==> src/rtl/elem_deque.sv <==
// elem_deque: circular-buffer double-ended queue of WIDTH-bit elements.
// Optional macro: ELEM_DEQUE_SUM_EN enables the registered running sum on 'sum'.
// Ports:
//   clk, rst_h                      clock, synchronous active-high reset
//   push_back / push_front / din    insert din at the back / front
//   pop_back / pop_front            remove the back / front element
//   dout_front / dout_back          registered front/back element (0 when empty)
//   count / empty / full            registered occupancy and flags
//   err                             one-cycle pulse after a rejected or illegal command
//   sum                             running sum of stored elements (0 unless enabled)
module elem_deque #(
  parameter int unsigned WIDTH = 8,
  parameter int unsigned DEPTH = 8
) (
  input  logic                               clk,
  input  logic                               rst_h,
  input  logic                               push_back,
  input  logic                               push_front,
  input  logic                               pop_back,
  input  logic                               pop_front,
  input  logic [WIDTH-1:0]                   din,
  output logic [WIDTH-1:0]                   dout_front,
  output logic [WIDTH-1:0]                   dout_back,
  output logic [$clog2(DEPTH):0]             count,
  output logic                               empty,
  output logic                               full,
  output logic                               err,
  output logic [WIDTH+$clog2(DEPTH)-1:0]     sum
);

  localparam int unsigned PW = $clog2(DEPTH);
  localparam int unsigned CW = PW + 1;
  localparam int unsigned SW = WIDTH + PW;

  logic [WIDTH-1:0] mem_q [DEPTH];
  logic [WIDTH-1:0] mem_d [DEPTH];
  logic [PW-1:0]    head_q, head_d, tail_q, tail_d;
  logic [CW-1:0]    count_q, count_d;
  logic [WIDTH-1:0] dout_front_q, dout_front_d, dout_back_q, dout_back_d;
  logic             empty_q, empty_d, full_q, full_d, err_q, err_d;

  logic             do_pb, do_pf, do_popb, do_popf;
  logic             is_empty, is_full;
  logic [PW-1:0]    head_m1, tail_m1, tail_d_m1;
  logic [3:0]       cmd;

  // Command decode: decide which operations are accepted this cycle
  always_comb begin
    do_pb    = 1'b0;
    do_pf    = 1'b0;
    do_popb  = 1'b0;
    do_popf  = 1'b0;
    err_d    = 1'b0;
    is_empty = (count_q == '0);
    is_full  = (count_q == CW'(DEPTH));
    cmd      = {push_back, push_front, pop_back, pop_front};
    case (cmd)
      4'b0000: ;
      4'b1000: if (is_full)  err_d = 1'b1; else do_pb   = 1'b1;
      4'b0100: if (is_full)  err_d = 1'b1; else do_pf   = 1'b1;
      4'b0010: if (is_empty) err_d = 1'b1; else do_popb = 1'b1;
      4'b0001: if (is_empty) err_d = 1'b1; else do_popf = 1'b1;
      // Streaming pairs: when empty only the push lands and the pop is flagged
      4'b1001: begin
        do_pb = 1'b1;
        if (is_empty) err_d = 1'b1; else do_popf = 1'b1;
      end
      4'b0110: begin
        do_pf = 1'b1;
        if (is_empty) err_d = 1'b1; else do_popb = 1'b1;
      end
      default: err_d = 1'b1;
    endcase
  end

  // Next-state: pointers, storage and registered read-out of the new contents
  always_comb begin
    head_m1 = head_q - PW'(1);
    tail_m1 = tail_q - PW'(1);
    mem_d   = mem_q;
    head_d  = head_q;
    tail_d  = tail_q;
    count_d = count_q;
    if (do_pb) begin
      mem_d[tail_q] = din;
      tail_d        = tail_q + PW'(1);
    end
    if (do_pf) begin
      mem_d[head_m1] = din;
      head_d         = head_m1;
    end
    if (do_popf) head_d = head_q + PW'(1);
    if (do_popb) tail_d = tail_m1;
    count_d   = count_q + CW'(do_pb) + CW'(do_pf) - CW'(do_popb) - CW'(do_popf);
    tail_d_m1 = tail_d - PW'(1);
    empty_d   = (count_d == '0);
    full_d    = (count_d == CW'(DEPTH));
    dout_front_d = empty_d ? '0 : mem_d[head_d];
    dout_back_d  = empty_d ? '0 : mem_d[tail_d_m1];
  end

  // Storage needs no reset; contents are don't-care after reset
  always_ff @(posedge clk) begin
    mem_q <= mem_d;
  end

  always_ff @(posedge clk) begin
    if (rst_h) begin
      head_q       <= '0;
      tail_q       <= '0;
      count_q      <= '0;
      empty_q      <= 1'b1;
      full_q       <= 1'b0;
      err_q        <= 1'b0;
      dout_front_q <= '0;
      dout_back_q  <= '0;
    end else begin
      head_q       <= head_d;
      tail_q       <= tail_d;
      count_q      <= count_d;
      empty_q      <= empty_d;
      full_q       <= full_d;
      err_q        <= err_d;
      dout_front_q <= dout_front_d;
      dout_back_q  <= dout_back_d;
    end
  end

  assign dout_front = dout_front_q;
  assign dout_back  = dout_back_q;
  assign count      = count_q;
  assign empty      = empty_q;
  assign full       = full_q;
  assign err        = err_q;

`ifdef ELEM_DEQUE_SUM_EN
  logic [SW-1:0] sum_q, sum_d;

  // Running total: add pushed data, subtract the element each accepted pop removes
  always_comb begin
    sum_d = sum_q;
    if (do_pb || do_pf) sum_d = sum_d + SW'(din);
    if (do_popf)        sum_d = sum_d - SW'(mem_q[head_q]);
    if (do_popb)        sum_d = sum_d - SW'(mem_q[tail_m1]);
  end

  always_ff @(posedge clk) begin
    if (rst_h) sum_q <= '0;
    else       sum_q <= sum_d;
  end

  assign sum = sum_q;
`else
  assign sum = '0;
`endif

endmodule

==> config.mk <==
export PLATFORM = asap7
export DESIGN_NAME = elem_deque
export DESIGN_NICKNAME = d
export VERILOG_FILES = /design/src/rtl/elem_deque.sv
export SDC_FILE = /design/constraint.sdc
export NUM_CORES = 1
export LEC_CHECK = 0
export BUFFER_PORTS_ARGS = -buffer_cell BUFx2_ASAP7_75t_R
export CORE_ASPECT_RATIO = 1.25
export CORE_MARGIN = 3
export CORE_UTILIZATION = 29
export CORNER = BC
export DETAILED_ROUTE_END_ITERATION = 7
export PLACE_DENSITY = 0.52
export SYNTH_ARGS = -nofsm -noshare
export SYNTH_HDL_FRONTEND = slang
export SYNTH_SLANG_ARGS = --single-unit
==> constraint.sdc <==
# times in ps, capacitances in fF
create_clock -name clk -period 400 [get_ports clk]
set_clock_uncertainty 10 [all_clocks]
set_input_delay 120 -clock clk [delete_from_list [all_inputs] [get_ports clk]]
set_output_delay 120 -clock clk [all_outputs]
set_load 1 [all_outputs]
==> asap7_excerpts/config.mk <==
# Some lines of asap7/config.mk
# The design's config.mk overrides what is set with ?=.
export DONT_USE_CELLS          = *x1p*_ASAP7* *xp*_ASAP7*
export DONT_USE_CELLS          += SDF* ICG*
export IO_PLACER_H             ?= M4
export IO_PLACER_V             ?= M5
export PLACE_DENSITY ?= 0.60
export MIN_ROUTING_LAYER       ?= M2
export MIN_CLK_ROUTING_LAYER   ?= M4
export MAX_ROUTING_LAYER       ?= M7
==> asap7_excerpts/tech.lef <==
# Some lines of asap7/lef/asap7_tech_1x_201209.lef
LAYER M2
  TYPE ROUTING ;
  DIRECTION HORIZONTAL ;
  WIDTH 0.018 ;
  PITCH 0.045 0.036 ;
END M2
LAYER M3
  TYPE ROUTING ;
  DIRECTION VERTICAL ;
  PITCH 0.036 ;
  WIDTH 0.018 ;
END M3
LAYER M4
  TYPE ROUTING ;
  DIRECTION HORIZONTAL ;
  PITCH 0.048 ;
  WIDTH 0.024 ;
END M4
LAYER M5
  TYPE ROUTING ;
  DIRECTION VERTICAL ;
  PITCH 0.048 ;
  WIDTH 0.024 ;
END M5
LAYER M6
  TYPE ROUTING ;
  DIRECTION HORIZONTAL ;
  PITCH 0.064 ;
  WIDTH 0.032 ;
END M6
LAYER M7
  TYPE ROUTING ;
  DIRECTION VERTICAL ;
  PITCH 0.064 ;
  WIDTH 0.032 ;
  TYPE ROUTING ;
  DIRECTION VERTICAL ;
END M7
# Some lines of asap7/lef/asap7sc7p5t_28_R_1x_220121a.lef
SITE asap7sc7p5t
  CLASS CORE ;
  SIZE 0.054 BY 0.270 ;
END asap7sc7p5t
==> asap7_excerpts/setRC.tcl <==
# Some lines of asap7/setRC.tcl
# kohm/um and fF/um, for estimates until the routed wires are extracted.
set_layer_rc -layer M2 -resistance 4.62311E-02 -capacitance 1.84542E-01
set_layer_rc -layer M3 -resistance 3.63251E-02 -capacitance 1.53955E-01
set_layer_rc -layer M4 -resistance 2.03083E-02 -capacitance 1.89434E-01
set_layer_rc -layer M5 -resistance 1.93005E-02 -capacitance 1.71593E-01
set_layer_rc -layer M6 -resistance 1.18619E-02 -capacitance 1.76146E-01
set_layer_rc -layer M7 -resistance 1.25311E-02 -capacitance 1.47030E-01
set_wire_rc -signal -resistance 3.23151E-02 -capacitance 1.73323E-01
set_wire_rc -clock -resistance 5.13971E-02 -capacitance 1.44549E-01
==> asap7_excerpts/cells.lib <==
/* Excerpt of the cell library that the flow read, with its values unchanged. It holds, for a
   selection of cell families, the type with the most total area after synthesis of run 1. It also
   covers part of the worst setup path after layout of run 1. Some of that path's arcs have their
   delay table, with only the index points near the path's slews and loads. Where several tables fit
   an arc's edges, the slowest sets its delay; tables that set no delay on this path are left out.
   The other tables are samples, cut to their first index points. All files have the units and
   conditions of the first. Everything else is left out. */
/* asap7/lib/NLDM/asap7sc7p5t_AO_RVT_FF_nldm_211120.lib.gz */
library (asap7sc7p5t_AO_RVT_FF_nldm_211120) {
  delay_model : table_lookup;
  capacitive_load_unit (1,ff);
  leakage_power_unit : "1pW";
  time_unit : "1ps";
  voltage_unit : "1V";
  input_threshold_pct_fall : 50;
  input_threshold_pct_rise : 50;
  nom_temperature : 0;
  nom_voltage : 0.77;
  output_threshold_pct_fall : 50;
  output_threshold_pct_rise : 50;
  slew_lower_threshold_pct_fall : 10;
  slew_lower_threshold_pct_rise : 10;
  slew_upper_threshold_pct_fall : 90;
  slew_upper_threshold_pct_rise : 90;
  operating_conditions (PVT_0P77V_0C) {
    process : 1;
    temperature : 0;
    voltage : 0.77;
  }
  lu_table_template (delay_template_7x7_x1) {
    variable_1 : input_net_transition;
    variable_2 : total_output_net_capacitance;
  }
  cell (AO21x1_ASAP7_75t_R) {
    area : 0.08748;
    leakage_power () {
      value : 82.0151;
    }
    pin (Y) {
      direction : output;
      function : "(A1 * A2) + (B)";
      max_capacitance : 46.08;
    }
    pin (A1) {
      direction : input;
      capacitance : 0.620008;
      rise_capacitance : 0.620008;
      fall_capacitance : 0.611597;
    }
    pin (A2) {
      direction : input;
      capacitance : 0.634173;
      rise_capacitance : 0.634173;
      fall_capacitance : 0.634001;
    }
    pin (B) {
      direction : input;
      capacitance : 0.634463;
      rise_capacitance : 0.626818;
      fall_capacitance : 0.634463;
    }
  }
  cell (AO221x1_ASAP7_75t_R) {
    area : 0.1458;
    pin (Y) {
      direction : output;
      function : "(A1 * A2) + (B1 * B2) + (C)";
      max_capacitance : 46.08;
      timing () {
        related_pin : "B2";
        timing_sense : positive_unate;
        timing_type : combinational;
        when : "(A1 * !A2 * B1 * !C)";
        cell_fall (delay_template_7x7_x1) {
          index_1 ("10, 20, 40");
          index_2 ("0.72, 1.44, 2.88");
          values ( \
            "20.8026, 23.3764, 27.6375", \
            "23.7469, 26.3068, 30.5529", \
            "28.5926, 31.1914, 35.5188" \
          );
        }
      }
    }
    pin (A1) {
      direction : input;
      capacitance : 0.524398;
      rise_capacitance : 0.51688;
      fall_capacitance : 0.524398;
    }
    pin (A2) {
      direction : input;
      capacitance : 0.490212;
      rise_capacitance : 0.487368;
      fall_capacitance : 0.490212;
    }
    pin (B1) {
      direction : input;
      capacitance : 0.570435;
      rise_capacitance : 0.570421;
      fall_capacitance : 0.570435;
    }
    pin (B2) {
      direction : input;
      capacitance : 0.537586;
      rise_capacitance : 0.537586;
      fall_capacitance : 0.532511;
    }
    pin (C) {
      direction : input;
      capacitance : 0.534412;
      rise_capacitance : 0.526688;
      fall_capacitance : 0.534412;
    }
  }
}
/* asap7/lib/NLDM/asap7sc7p5t_INVBUF_RVT_FF_nldm_220122.lib.gz */
library (asap7sc7p5t_INVBUF_RVT_FF_nldm_211120) {
  lu_table_template (delay_template_7x7_x1) {
    variable_1 : input_net_transition;
    variable_2 : total_output_net_capacitance;
  }
  cell (BUFx2_ASAP7_75t_R) {
    area : 0.0729;
    pin (Y) {
      direction : output;
      function : "A";
      max_capacitance : 92.16;
      timing () {
        related_pin : "A";
        timing_sense : positive_unate;
        timing_type : combinational;
        cell_rise (delay_template_7x7_x1) {
          index_1 ("5, 10");
          index_2 ("5.76, 11.52, 23.04");
          values ( \
            "19.2469, 27.0069, 42.2618", \
            "20.7855, 28.5441, 43.7948" \
          );
        }
      }
    }
    pin (A) {
      direction : input;
      capacitance : 0.577042;
      rise_capacitance : 0.577042;
      fall_capacitance : 0.576706;
    }
  }
}
/* asap7/lib/NLDM/asap7sc7p5t_OA_RVT_FF_nldm_211120.lib.gz */
library (asap7sc7p5t_OA_RVT_FF_nldm_211120) {
  cell (OAI21x1_ASAP7_75t_R) {
    area : 0.11664;
    leakage_power () {
      value : 91.5746;
    }
    pin (Y) {
      direction : output;
      function : "(!A1 * !A2) + (!B)";
      max_capacitance : 46.08;
    }
    pin (A1) {
      direction : input;
      capacitance : 1.23921;
      rise_capacitance : 1.23921;
      fall_capacitance : 1.22492;
    }
    pin (A2) {
      direction : input;
      capacitance : 1.07892;
      rise_capacitance : 1.07761;
      fall_capacitance : 1.07892;
    }
    pin (B) {
      direction : input;
      capacitance : 1.37889;
      rise_capacitance : 1.37827;
      fall_capacitance : 1.37889;
    }
  }
}
/* asap7/lib/NLDM/asap7sc7p5t_SIMPLE_RVT_FF_nldm_211120.lib.gz */
library (asap7sc7p5t_SIMPLE_RVT_FF_nldm_250407) {
  lu_table_template (delay_template_7x7) {
    variable_1 : input_net_transition;
    variable_2 : total_output_net_capacitance;
  }
  cell (NOR2x2_ASAP7_75t_R) {
    area : 0.1458;
    pin (Y) {
      direction : output;
      function : "(!A * !B)";
      max_capacitance : 92.16;
      timing () {
        related_pin : "A";
        timing_sense : negative_unate;
        timing_type : combinational;
        cell_fall (delay_template_7x7) {
          index_1 ("20, 40");
          index_2 ("1.44, 2.88");
          values ( \
            "10.7156, 13.02", \
            "13.7775, 16.8085" \
          );
        }
      }
    }
    pin (A) {
      direction : input;
      capacitance : 2.10831;
      rise_capacitance : 2.03878;
      fall_capacitance : 2.10831;
    }
    pin (B) {
      direction : input;
      capacitance : 2.22658;
      rise_capacitance : 2.22658;
      fall_capacitance : 2.22236;
    }
  }
  cell (OR4x1_ASAP7_75t_R) {
    area : 0.10206;
    pin (Y) {
      direction : output;
      function : "(A) + (B) + (C) + (D)";
      max_capacitance : 46.08;
      timing () {
        related_pin : "A";
        timing_sense : positive_unate;
        timing_type : combinational;
        cell_fall (delay_template_7x7) {
          index_1 ("40, 80");
          index_2 ("0.72, 1.44, 2.88");
          values ( \
            "30.3312, 33.297, 38.0753", \
            "37.6556, 40.5978, 45.3613" \
          );
        }
      }
    }
    pin (A) {
      direction : input;
      capacitance : 0.65693;
      rise_capacitance : 0.65693;
      fall_capacitance : 0.65538;
    }
    pin (B) {
      direction : input;
      capacitance : 0.613645;
      rise_capacitance : 0.602144;
      fall_capacitance : 0.613645;
    }
    pin (C) {
      direction : input;
      capacitance : 0.612334;
      rise_capacitance : 0.599666;
      fall_capacitance : 0.612334;
    }
    pin (D) {
      direction : input;
      capacitance : 0.630443;
      rise_capacitance : 0.61667;
      fall_capacitance : 0.630443;
    }
  }
}
/* asap7/lib/NLDM/asap7sc7p5t_SEQ_RVT_FF_nldm_220123.lib */
library (asap7sc7p5t_SEQ_RVT_FF_nldm_220123) {
  power_lut_template (passive_power_template_7x1) {
    variable_1 : input_transition_time;
  }
  cell (DFFHQNx1_ASAP7_75t_R) {
    area : 0.2916;
    leakage_power () {
      value : 150.698;
    }
    pin (QN) {
      direction : output;
      function : "IQN";
      max_capacitance : 46.08;
    }
    pin (CLK) {
      direction : input;
      capacitance : 0.52201;
      rise_capacitance : 0.517449;
      fall_capacitance : 0.52201;
      internal_power () {
        when : "(!D * !QN)";
        fall_power (passive_power_template_7x1) {
          index_1 ("5, 10");
          values ( \
            "0.729938, 0.724046" \
          );
        }
      }
    }
    pin (D) {
      direction : input;
      capacitance : 0.62135;
      rise_capacitance : 0.62135;
      fall_capacitance : 0.619256;
    }
    ff (IQN,IQNN) {
      clocked_on : "CLK";
      next_state : "!D";
    }
  }
}
* Cells and area after synthesis of run 1, for the excerpt's cell types *
cells by type
  library cell      number  area (um^2)
  DFFHQNx1          93      27.119
  OAI21x1           38      4.432
  AO21x1            44      3.849
  BUFx2             40      2.916
  AO221x1           16      2.333
  OR4x1             8       0.816
  NOR2x2            2       0.292
  other types (34)  377     36.742
  total             618     78.499

* Slew, load and delay along the final worst setup path of run 1 *
With extracted wires. A load is pins plus wire; the timer also models wire resistance, so a delay can differ from the table's value at that load.

start of the path
  kind = input to register
  arrival at the input port = 120.0 ps

arcs
  library cell  timing arc  edge in and out  input wire delay (ps)  slew at the input (ps)  load (fF)  cell delay (ps)
  BUFx2         A->Y        rise->rise       0.0                    0.2                     8.26       20.6
  NOR2x2        A->Y        rise->fall       1.1                    28.9                    1.94       12.9
  NAND2x1       A->Y        fall->rise       0.2                    13.8                    0.70       10.4
  AO21x1        A1->Y       rise->rise       0.1                    10.9                    1.14       14.6
  XNOR2x2       A->Y        rise->fall       0.1                    10.2                    1.72       26.3
  FAx1          CI->SN      fall->fall       0.1                    9.3                     3.65       63.5
  OR4x1         A->Y        fall->fall       0.5                    75.5                    1.02       38.0
  AO221x1       B2->Y       fall->fall       0.1                    12.5                    1.06       22.7
  NAND2x1       A->Y        fall->rise       0.0                    10.4                    1.87       12.7
  AOI21x1       A1->Y       rise->fall       0.1                    16.6                    1.54       11.0
  BUFx6f        A->Y        fall->fall       0.2                    13.5                    10.89      16.6
  OA211x2       C->Y        fall->fall       4.3                    19.5                    0.70       30.3

end of the path
  arrival = 406.5 ps
  required time = 440.2 ps
  path slack = 33.7 ps

==> results of run 1 <==
## per-stage QoR
| step | setup WS [ps] | instances |
|---|---|---|
| floorplan | 0.781 | 628 |
| global placement | -16.4 | 803 |
| detailed placement | -21.3 | 803 |
| CTS | 40.8 | 819 |
| global route | 32.0 | 819 |
| finish | 33.7 | 819 |
## cell families (layout without fill, tap and decap cells)
logic type,Yosys count,in the layout,share of synthesized area [%]
compound gates,225,225,33.1
xor+xnor,14,14,2.86
fa+ha+maj,2,2,0.427
buf+inv,113,170,8.79
flops,93,93,34.5
other cells,1,11,0.0557
simple gates,170,170,20.3
## cells in the mapped netlist, types with 5 or more instances
library cell | count | share of area, %
AO32x1 | 7 | 1.0
OA33x2 | 5 | 0.93
AOI22x1 | 5 | 0.93
NAND2x1 | 19 | 2.1
BUFx2 | 40 | 3.7
OA21x2 | 35 | 4.6
AO22x1 | 5 | 0.84
OR5x1 | 6 | 0.89
BUFx3 | 6 | 0.67
OR4x1 | 8 | 1.0
AO21x1 | 44 | 4.9
OA211x2 | 37 | 5.5
AND3x1 | 19 | 2.1
XNOR2x2 | 12 | 2.5
DFFHQNx1 | 93 | 35
OR3x1 | 40 | 4.5
OR2x2 | 6 | 0.67
NOR2x1 | 15 | 1.7
AOI211x1 | 6 | 1.3
AND2x2 | 41 | 4.6
AND4x1 | 7 | 0.91
AOI21x1 | 22 | 3.3
OAI21x1 | 38 | 5.6
INVx1 | 61 | 3.4
AO221x1 | 16 | 3.0
## how the worst min path moves through the flow
stage,from,to
2_1_floorplan,mem_q[31],mem_q[31]
3_3_place_gp,mem_q[31],mem_q[31]
3_5_place_dp,mem_q[31],mem_q[31]
4_1_cts,mem_q[31],mem_q[31]
5_1_grt,mem_q[31],mem_q[31]
6_report,mem_q[31],mem_q[31]
## where the power goes
| group | leakage, nW | switching, mW | total [mW] | internal, mW |
|---|---|---|---|---|
| sequential | 14.1 | 0.0617 | 0.660 | 0.599 |
| clock | 1.65 | 0.142 | 0.242 | 0.100 |
| combinational | 41.4 | 0.458 | 0.952 | 0.494 |
## layout make-up
| cell class | instances | area (um2) | area share (%) |
|---|---|---|---|
| Sequential cell | 93 | 27.1 | 30.6 |
| Tie cell | 11 | 0.481 | 0.543 |
| Timing Repair Buffer | 93 | 7.90 | 8.91 |
| Inverter | 61 | 2.67 | 3.01 |
| Tap cell | 134 | 3.91 | 4.41 |
| Clock inverter | 5 | 0.598 | 0.674 |
| Multi-Input combinational cell | 411 | 44.6 | 50.3 |
| Clock buffer | 11 | 1.39 | 1.56 |
## flip-flops by register name, indices dropped and copies added, names as in the netlist
name / count
err: 1
full: 1
tail_q: 3
mem_q: 64
empty: 1
dout_back: 8
head_q: 3
dout_front: 8
count: 4
## routing by layer
layer / track usage [%] / part of all wire [%] / up-vias / wire, um
M7: 0 / 0 / - / 0
M6: 0 / 0 / 0 / 0
M5: 1.39 / 3.1 / 0 / 66
M4: 1.81 / 7.9 / 37 / 169
M3: 10.4 / 50 / 300 / 1060
M2: 10.2 / 39 / 3418 / 829
M1: - / - / 2325 / -
==> run summary, run 1 <==
status = completed
Slew Limit Fails = 0
crit path buf inv count = 2
global placement routability congestion = 0.570
Detailed Place HPWL = 1720 um
vias in the first global route = 5494
DRT Pass-1 Iters = 4
crit share post-route = 91.6%
initial core utilization = 29.5%
Critical-path top delay cell = FAx1
core footprint = 266 um2
GR Util All Layers = 4.92%
post-synthesis register bit count = 93
register area share after synthesis = 34.5%
TritonCTS Sinks = 93
DIE AREA = 505 um2
critical path depth = 12
# Post-CTS Setup Buffers = 0
worst path required time = 440 ps
Avg Inst Size Synth = 0.127 um2
Area after DPL = 86.7 um2
first-pass GRT wire length = 3110 um
asr flop ratio synth = 0%
commonest non-fill, non-tap cell in the layout = DFFHQNx1
Total Power = 1.85 mW
top_reg_cell synth = DFFHQNx1
final setup violation count = 0
Hold Path Cell Cnt = 1
Iter 0 DRT Violations = 149
ANT nets after route = 0
R2R cell count = 10
Final Util = 33.4%
Leakage Power = 57.2 nW
Worst Setup EP = dout_front[3]
TritonCTS clock tree = built
reg2reg setup slack = 47 ps
CTS root buf = BUFx4
YS warnings = 1
Filler cells = 1265
crit path launch type = input port
CP dominant cell by count = NAND2x1
CP startpoint = pop_front
Buffers on Ports = 36
most frequent cells in the layout = DFFHQNx1, INVx1, BUFx3
Top-Level Pins = 48
Max Fclk = 2.73 GHz
Die Ht = 24.4 um
H-tree depth = 3
max-cap violation count = 0
maximum clock path buffer count = 2
Clock transition at path regs = 23 ps
WS Path Type = input port to flip-flop
unrepaired setup endpoints after global routing = false
Die Width = 20.7 um
Worst EP arrival = 407 ps
r2r endpoint = dout_front[3]
max_slew headroom = 75.2%
setup TNS = 0 ps
Total Routed Length = 2130 um
pin count of the biggest net entering global routing = 20
Power Density = 20900 nW/um2
grt ovf = 0
crit-path max FO = 15
hold_buf cts = 0
Cells after Synth = 618
post-cts resize count = 0
Worst-Skew Late Latency = 51 ps
Rows = 67
area of the mapped netlist = 78.5 um2
TritonCTS Buffers = 9
Hold Vio Cnt, Final = 0
DR WL/cell = 2.60 um
CP delay by family, top = compound AO/OA/AOI/OAI gates
Ant. Diodes = 0
CP peak stage delay = 63 ps
Netlist cell types = 41
layout net count = 695
Tightest Pin Transition = 79.3 ps
HP Class = flip-flop to flip-flop
min Tclk post-route = 366 ps
Critical R2R Launch = count[0]
peak supply drop = 0.00347 V
Crit. End Element = flip-flop
share of cells above drive strength 1 = 38.1%
hold_ws = 25.8 ps
Cell Chain, Critical Path = BUFx2, NOR2x2, NAND2x1, AO21x1, XNOR2x2, FAx1, OR4x1, AO221x1, NAND2x1, AOI21x1, BUFx6f, OA211x2
final instance area = 88.7 um2
DR vias = 6080
Remaining DRCs = 0
area grow syn2layout = 13.0%
vias per cell = 7.42
(Power assumes the default switching activity.)
==> run 2, diff against run 1 <==
ABC_AREA = 1   (was unset)
==> run summary, run 2 <==
Cells after Synth = 773 (was 618)
Avg Inst Size Synth = 0.126 um2 (was 0.127 um2)
area of the mapped netlist = 97.8 um2 (was 78.5 um2)
asr flop ratio synth = 0% (unchanged)
Power Density = 19100 nW/um2 (was 20900 nW/um2)
Die Width = 22.4 um (was 20.7 um)
DIE AREA = 595 um2 (was 505 um2)
Cell Chain, Critical Path = NAND2x1, NOR2x1, AOI21x1, XNOR2x2, FAx1, OAI21x1, INVx2, NOR2x2, OAI21x1, OAI21x1, BUFx3, AOI21x1 (was BUFx2, NOR2x2, NAND2x1, AO21x1, XNOR2x2, FAx1, OR4x1, AO221x1, NAND2x1, AOI21x1, BUFx6f, OA211x2)
DRT Pass-1 Iters = 3 (was 4)
Filler cells = 1651 (was 1265)
HP Class = flip-flop to flip-flop (unchanged)
vias in the first global route = 6200 (was 5494)
commonest non-fill, non-tap cell in the layout = OAI21x1 (was DFFHQNx1)
ANT nets after route = 0 (unchanged)
Netlist cell types = 31 (was 41)
dominant cells by area after synthesis = DFFHQNx1, OAI21x1, AOI21x1 (was DFFHQNx1, OAI21x1, OA211x2)
final setup violation count = 0 (unchanged)
Die Ht = 26.5 um (was 24.4 um)
crit-path max FO = 9 (was 15)
CTS root buf = BUFx4 (unchanged)
M3 wire len = 1300 um (was 1060 um)
max_slew headroom = 71.7% (was 75.2%)
Detailed Place HPWL = 1940 um (was 1720 um)
initial core utilization = 29.5% (about the same)
Tightest Pin Transition = 90.4 ps (was 79.3 ps)
WL M2 = 984 um (was 829 um)
area share of the largest cell type after synthesis = 27.7% (was 34.5%)
layout net count = 829 (was 695)
CP peak stage delay = 53 ps (was 63 ps)
core footprint = 331 um2 (was 266 um2)
Hold Vio Cnt, Final = 0 (unchanged)
most frequent cells in the layout = OAI21x1, AOI21x1, DFFHQNx1 (was DFFHQNx1, INVx1, BUFx3)
Critical-path top delay cell = DFFHQNx1 (was FAx1)
H-tree depth = 3 (unchanged)
unrepaired setup endpoints after global routing = false (unchanged)
pin count of the biggest net entering global routing = 33 (was 20)
hold_ws = 28.3 ps (was 25.8 ps)
register area share after synthesis = 27.7% (was 34.5%)
maximum clock path buffer count = 2 (unchanged)
# Post-CTS Setup Buffers = 0 (unchanged)
Total Routed Length = 2460 um (was 2130 um)
WS Path Type = flip-flop to flip-flop (was input port to flip-flop)
Crit. End Element = flip-flop (unchanged)
GR Util All Layers = 5.00% (was 4.92%)
Buffers on Ports = 36 (unchanged)
most flop-heavy register = mem_q (unchanged)
max-cap violation count = 0 (unchanged)
TritonCTS Buffers = 9 (unchanged)
DR WL/cell = 2.54 um (was 2.60 um)
DR vias = 6479 (was 6080)
top_reg_cell synth = DFFHQNx1 (unchanged)
most common cell in the synthesized netlist = OAI21x1 (was DFFHQNx1)
Slew Limit Fails = 0 (unchanged)
Worst-Skew Late Latency = 52 ps (was 51 ps)
crit path launch type = flip-flop (was input port)
CP dominant cell by count = OAI21x1 (was NAND2x1)
YS warnings = 1 (unchanged)
TritonCTS clock tree = built (unchanged)
worst path required time = 431 ps (was 440 ps)
max reg flops = 64 (unchanged)
vias per cell = 6.69 (was 7.42)
Top-Level Pins = 48 (unchanged)
first-pass GRT wire length = 3660 um (was 3110 um)
area grow syn2layout = 7.41% (was 13.0%)
post-cts resize count = 0 (unchanged)
TritonCTS Sinks = 93 (unchanged)
peak supply drop = 0.00544 V (was 0.00347 V)
Rows = 75 (was 67)
Ant. Diodes = 0 (unchanged)
min Tclk post-route = 340 ps (was 366 ps)
grt ovf = 0 (unchanged)
global placement routability congestion = 0.558 (was 0.570)
Max Fclk = 2.95 GHz (was 2.73 GHz)
hold_buf cts = 0 (unchanged)
status = completed (unchanged)
M4 WL = 134 um (was 169 um)
list of most frequent post-synthesis cells = OAI21x1, AOI21x1, DFFHQNx1 (was DFFHQNx1, INVx1, AO21x1)
post-synthesis register bit count = 93 (unchanged)
Iter 0 DRT Violations = 117 (was 149)
area leader, netlist = DFFHQNx1 (unchanged)
Remaining DRCs = 0 (unchanged)
share of cells above drive strength 1 = 20.9% (was 38.1%)
Leakage Power = 61.5 nW (was 57.2 nW)
crit share post-route = 84.9% (was 91.6%)
setup TNS = 0 ps (unchanged)
Worst EP arrival = 371 ps (was 407 ps)
Clock transition at path regs = 24 ps (was 23 ps)
-- run 2: logic make-up (layout without fill, tap and decap cells) --
kind of cell,after synthesis,in the layout,synth area share (%)
AOI/OAI and AO/OA,304,304,35.2
xor gates and xnor gates,13,13,2.13
adders and majority gates,1,1,0.209
buffers and inverters,116,152,9.22
DFF,93,93,27.7
other,1,11,0.0447
and+or+nand+nor,245,245,25.5
-- run 2: final timing paths --
path | startpoint | endpoint | slack, ps | depth (start not counted)
max reg2reg | count[0] | dout_front[3] | 60 | 12
min reg2reg | mem_q[42] | mem_q[42] | 28 | 1
min | mem_q[42] | mem_q[42] | 28 | 1
max | count[0] | dout_front[3] | 60 | 12
-- run 2: area by class of cell --
class	count	area [um2]	share of cell area [%]
Sequential cell	93	27.1	25.8
Clock inverter	4	0.816	0.778
Tap cell	150	4.37	4.17
Inverter	64	3.13	2.99
Timing Repair Buffer	72	5.83	5.55
Tie cell	11	0.481	0.458
Multi-Input combinational cell	563	61.6	58.7
Clock buffer	12	1.66	1.58
-- run 2: per-layer routing --
layer	global-route usage [%]	up-vias	share of wire (%)
M1	-	2607	-
M2	10.6	3644	40
M3	10.9	197	53
M4	1.54	31	5.4
M5	0.930	0	1.9
M6	0	0	0
M7	0	-	0
-- run 2: worst max-delay path, delay by kind of cell (launching register included) --
kind | cells | cell delay, ps
xor+xnor | 1 | 30
buf+inv | 2 | 39
simple gates | 3 | 68
compound gates | 5 | 89
fa+ha+maj | 1 | 33
flops | 1 | 53
-- run 2: report_power, final --
group          internal [mW]  switching [mW]  total (mW)
clock                  0.116           0.139       0.255
combinational          0.405           0.687        1.09
sequential             0.589          0.0745       0.663
total                   1.11           0.901        2.01
-- run 2: per-stage QoR --
stage          instances  setup slack, ps  util (%)  total power [mW]  area, um2
6_report             969             60.5      31.7              2.01        105
5_1_grt              969             43.9      31.7              2.09        105
4_1_cts              969             60.9      31.7              2.02        105
3_5_place_dp         953             9.49      30.9              1.78        103
3_3_place_gp         953             12.7      30.9              1.78        103
2_1_floorplan        783            0.377         -              1.64       98.2
==> run 3, diff against run 2 <==
clock period = 300 ps   (was 400 ps; I/O delays follow)
==> run summary, run 3 (synthesized netlist as in run 2, its figures left out) <==
peak supply drop = 0.00604 V (was 0.00544 V)
crit path launch type = flip-flop (unchanged)
TritonCTS clock tree = built (unchanged)
maximum clock path buffer count = 2 (unchanged)
GR Util All Layers = 5.10% (was 5.00%)
HP Class = flip-flop to flip-flop (unchanged)
initial core utilization = 29.5% (unchanged)
reg2reg setup slack = 4 ps (was 60 ps)
Critical R2R Launch = count[3] (was count[0])
crit-path max FO = 7 (was 9)
CTS root buf = BUFx4 (unchanged)
area grow syn2layout = 14.7% (was 7.41%)
Worst EP arrival = 327 ps (was 371 ps)
TritonCTS Buffers = 9 (unchanged)
M4 Use GR = 1.48% (was 1.54%)
Multi-input gate area = 61.7 um2 (was 61.6 um2)
core footprint = 331 um2 (unchanged)
Rows = 75 (unchanged)
Total Power = 2.82 mW (was 2.01 mW)
FF+latch area = 27.1 um2 (about the same)
Worst-Skew Late Latency = 52 ps (about the same)
DRT Pass-1 Iters = 4 (was 3)
status = completed (unchanged)
M3 global-route usage = 11.3% (was 10.9%)
DIE AREA = 595 um2 (unchanged)
vias in the first global route = 6348 (was 6200)
grt ovf = 0 (unchanged)
DR WL/cell = 2.43 um (was 2.54 um)
Hold Path Cell Cnt = 1 (unchanged)
R2R cell count = 11 (was 12)
Detailed Place HPWL = 2030 um (was 1940 um)
H-tree depth = 3 (unchanged)
max_slew headroom = 76.0% (was 71.7%)
Power Density = 25200 nW/um2 (was 19100 nW/um2)
Die Ht = 26.5 um (unchanged)
Filler cells = 1634 (was 1651)
ANT nets after route = 0 (unchanged)
hold worst-path end = mem_q[43] (was mem_q[42])
Remaining DRCs = 0 (unchanged)
crit share post-route = 98.8% (was 84.9%)
max-cap violation count = 0 (unchanged)
most frequent cells in the layout = OAI21x1, AOI21x1, DFFHQNx1 (unchanged)
Buffers on Ports = 36 (unchanged)
unrepaired setup endpoints after global routing = true (was false)
commonest non-fill, non-tap cell in the layout = OAI21x1 (unchanged)
Slew Limit Fails = 0 (unchanged)
min Tclk post-route = 296 ps (was 340 ps)
WS Path Type = flip-flop to flip-flop (unchanged)
Crit. End Element = flip-flop (unchanged)
Max Fclk = 3.38 GHz (was 2.95 GHz)
worst path required time = 331 ps (was 431 ps)
Leakage Power = 70.7 nW (was 61.5 nW)
hold_ws = 28.1 ps (was 28.3 ps)
Total Routed Length = 2500 um (was 2460 um)
Hold Vio Cnt, Final = 0 (unchanged)
grt peak-use layer = M3 (unchanged)
Clock transition at path regs = 25 ps (was 24 ps)
final worst slack = 3.73 ps (was 60.5 ps)
hold_sp = mem_q[43] (was mem_q[42])
TritonCTS Sinks = 93 (unchanged)
M2 usage = 10.6% (about the same)
pin count of the biggest net entering global routing = 18 (was 33)
layout net count = 891 (was 829)
first-pass GRT wire length = 3710 um (was 3660 um)
max reg flops = 64 (unchanged)
final setup violation count = 0 (unchanged)
share of cells above drive strength 1 = 26.8% (was 20.9%)
Tightest Pin Transition = 76.7 ps (was 90.4 ps)
most flop-heavy register = mem_q (unchanged)
r2r endpoint = dout_front[3] (unchanged)
Post-Place Worst Slack = -45.2 ps (was 9.49 ps)
DR vias = 6734 (was 6479)
global placement routability congestion = 0.546 (was 0.558)
Die Width = 22.4 um (unchanged)
Top-Level Pins = 48 (unchanged)
vias per cell = 6.54 (was 6.69)
Ant. Diodes = 0 (unchanged)
Iter 0 DRT Violations = 116 (was 117)
==> run 3: changes by cell type in the layout (fill, tap and decap cells not counted), sizes merged <==
| cell | previous run | this run |
|---|---|---|
| BUF | 84 | 146 |
| CKINVDC | 2 | 0 |
| INV | 66 | 67 |
==> run 3: layout make-up <==
type                       count  share of cell area [%]
multi-input combinational    563                    55.0
sequential                    93                    24.2
timing repair buffer         134                    11.7
tap                          150                    3.90
inverter                      64                    2.84
clock buffer                  12                    1.66
tie                           11                   0.429
clock inverter                 3                   0.247
==> run 3: repair_timing <==
item,CTS,global route
setup buffers,1,1
endpoints found under the setup margin,1,13
cloned,0,1
pin swaps,0,3
hold buffers,0,0
resized for setup,0,7
==> run 3: layer usage <==
metal / vias to the layer above / routed length (um)
M3: 195 / 1350
M7: - / 0
M2: 3777 / 957
M5: 0 / 51
M1: 2730 / -
M6: 0 / 0
M4: 32 / 146
==> run 3: report_power, final <==
group,switching (mW),internal [mW]
registers,0.0953,0.786
clock network,0.174,0.172
logic,0.956,0.642
total,1.23,1.60
==> run 3: through the flow <==
stage,instance area (um2),TNS (ps),instances,util [%]
final,112,0,1030,33.8
after floorplan,98.4,-1055,783,-
after global placement,109,-737,1012,33.0
after global routing,112,-27.5,1030,33.8
after CTS,112,0,1028,33.7
after detailed placement,109,-820,1012,33.0
==> run 3: how the worst max path moves through the flow <==
| stage | startpoint | end | depth (start not counted) |
|---|---|---|---|
| floorplan | push_front | dout_back[7] | 13 |
| global placement | pop_front | dout_front[7] | 13 |
| detailed placement | pop_front | dout_front[7] | 13 |
| CTS | count[0] | dout_front[7] | 11 |
| global route | count[2] | dout_front[7] | 11 |
| finish | count[3] | dout_front[3] | 11 |
==> run 3: critical path, cell delays in order, from the launching register on <==
cell and delay [ps]:
DFFHQNx2 54, NAND2x1 17, NOR2x2 11, AOI21x1 13, XNOR2x2 29, FAx1 34, AND4x1 27, NOR2x1 10
XOR2x2 26, OAI21x1 15, BUFx6f 22, AOI21x1 11
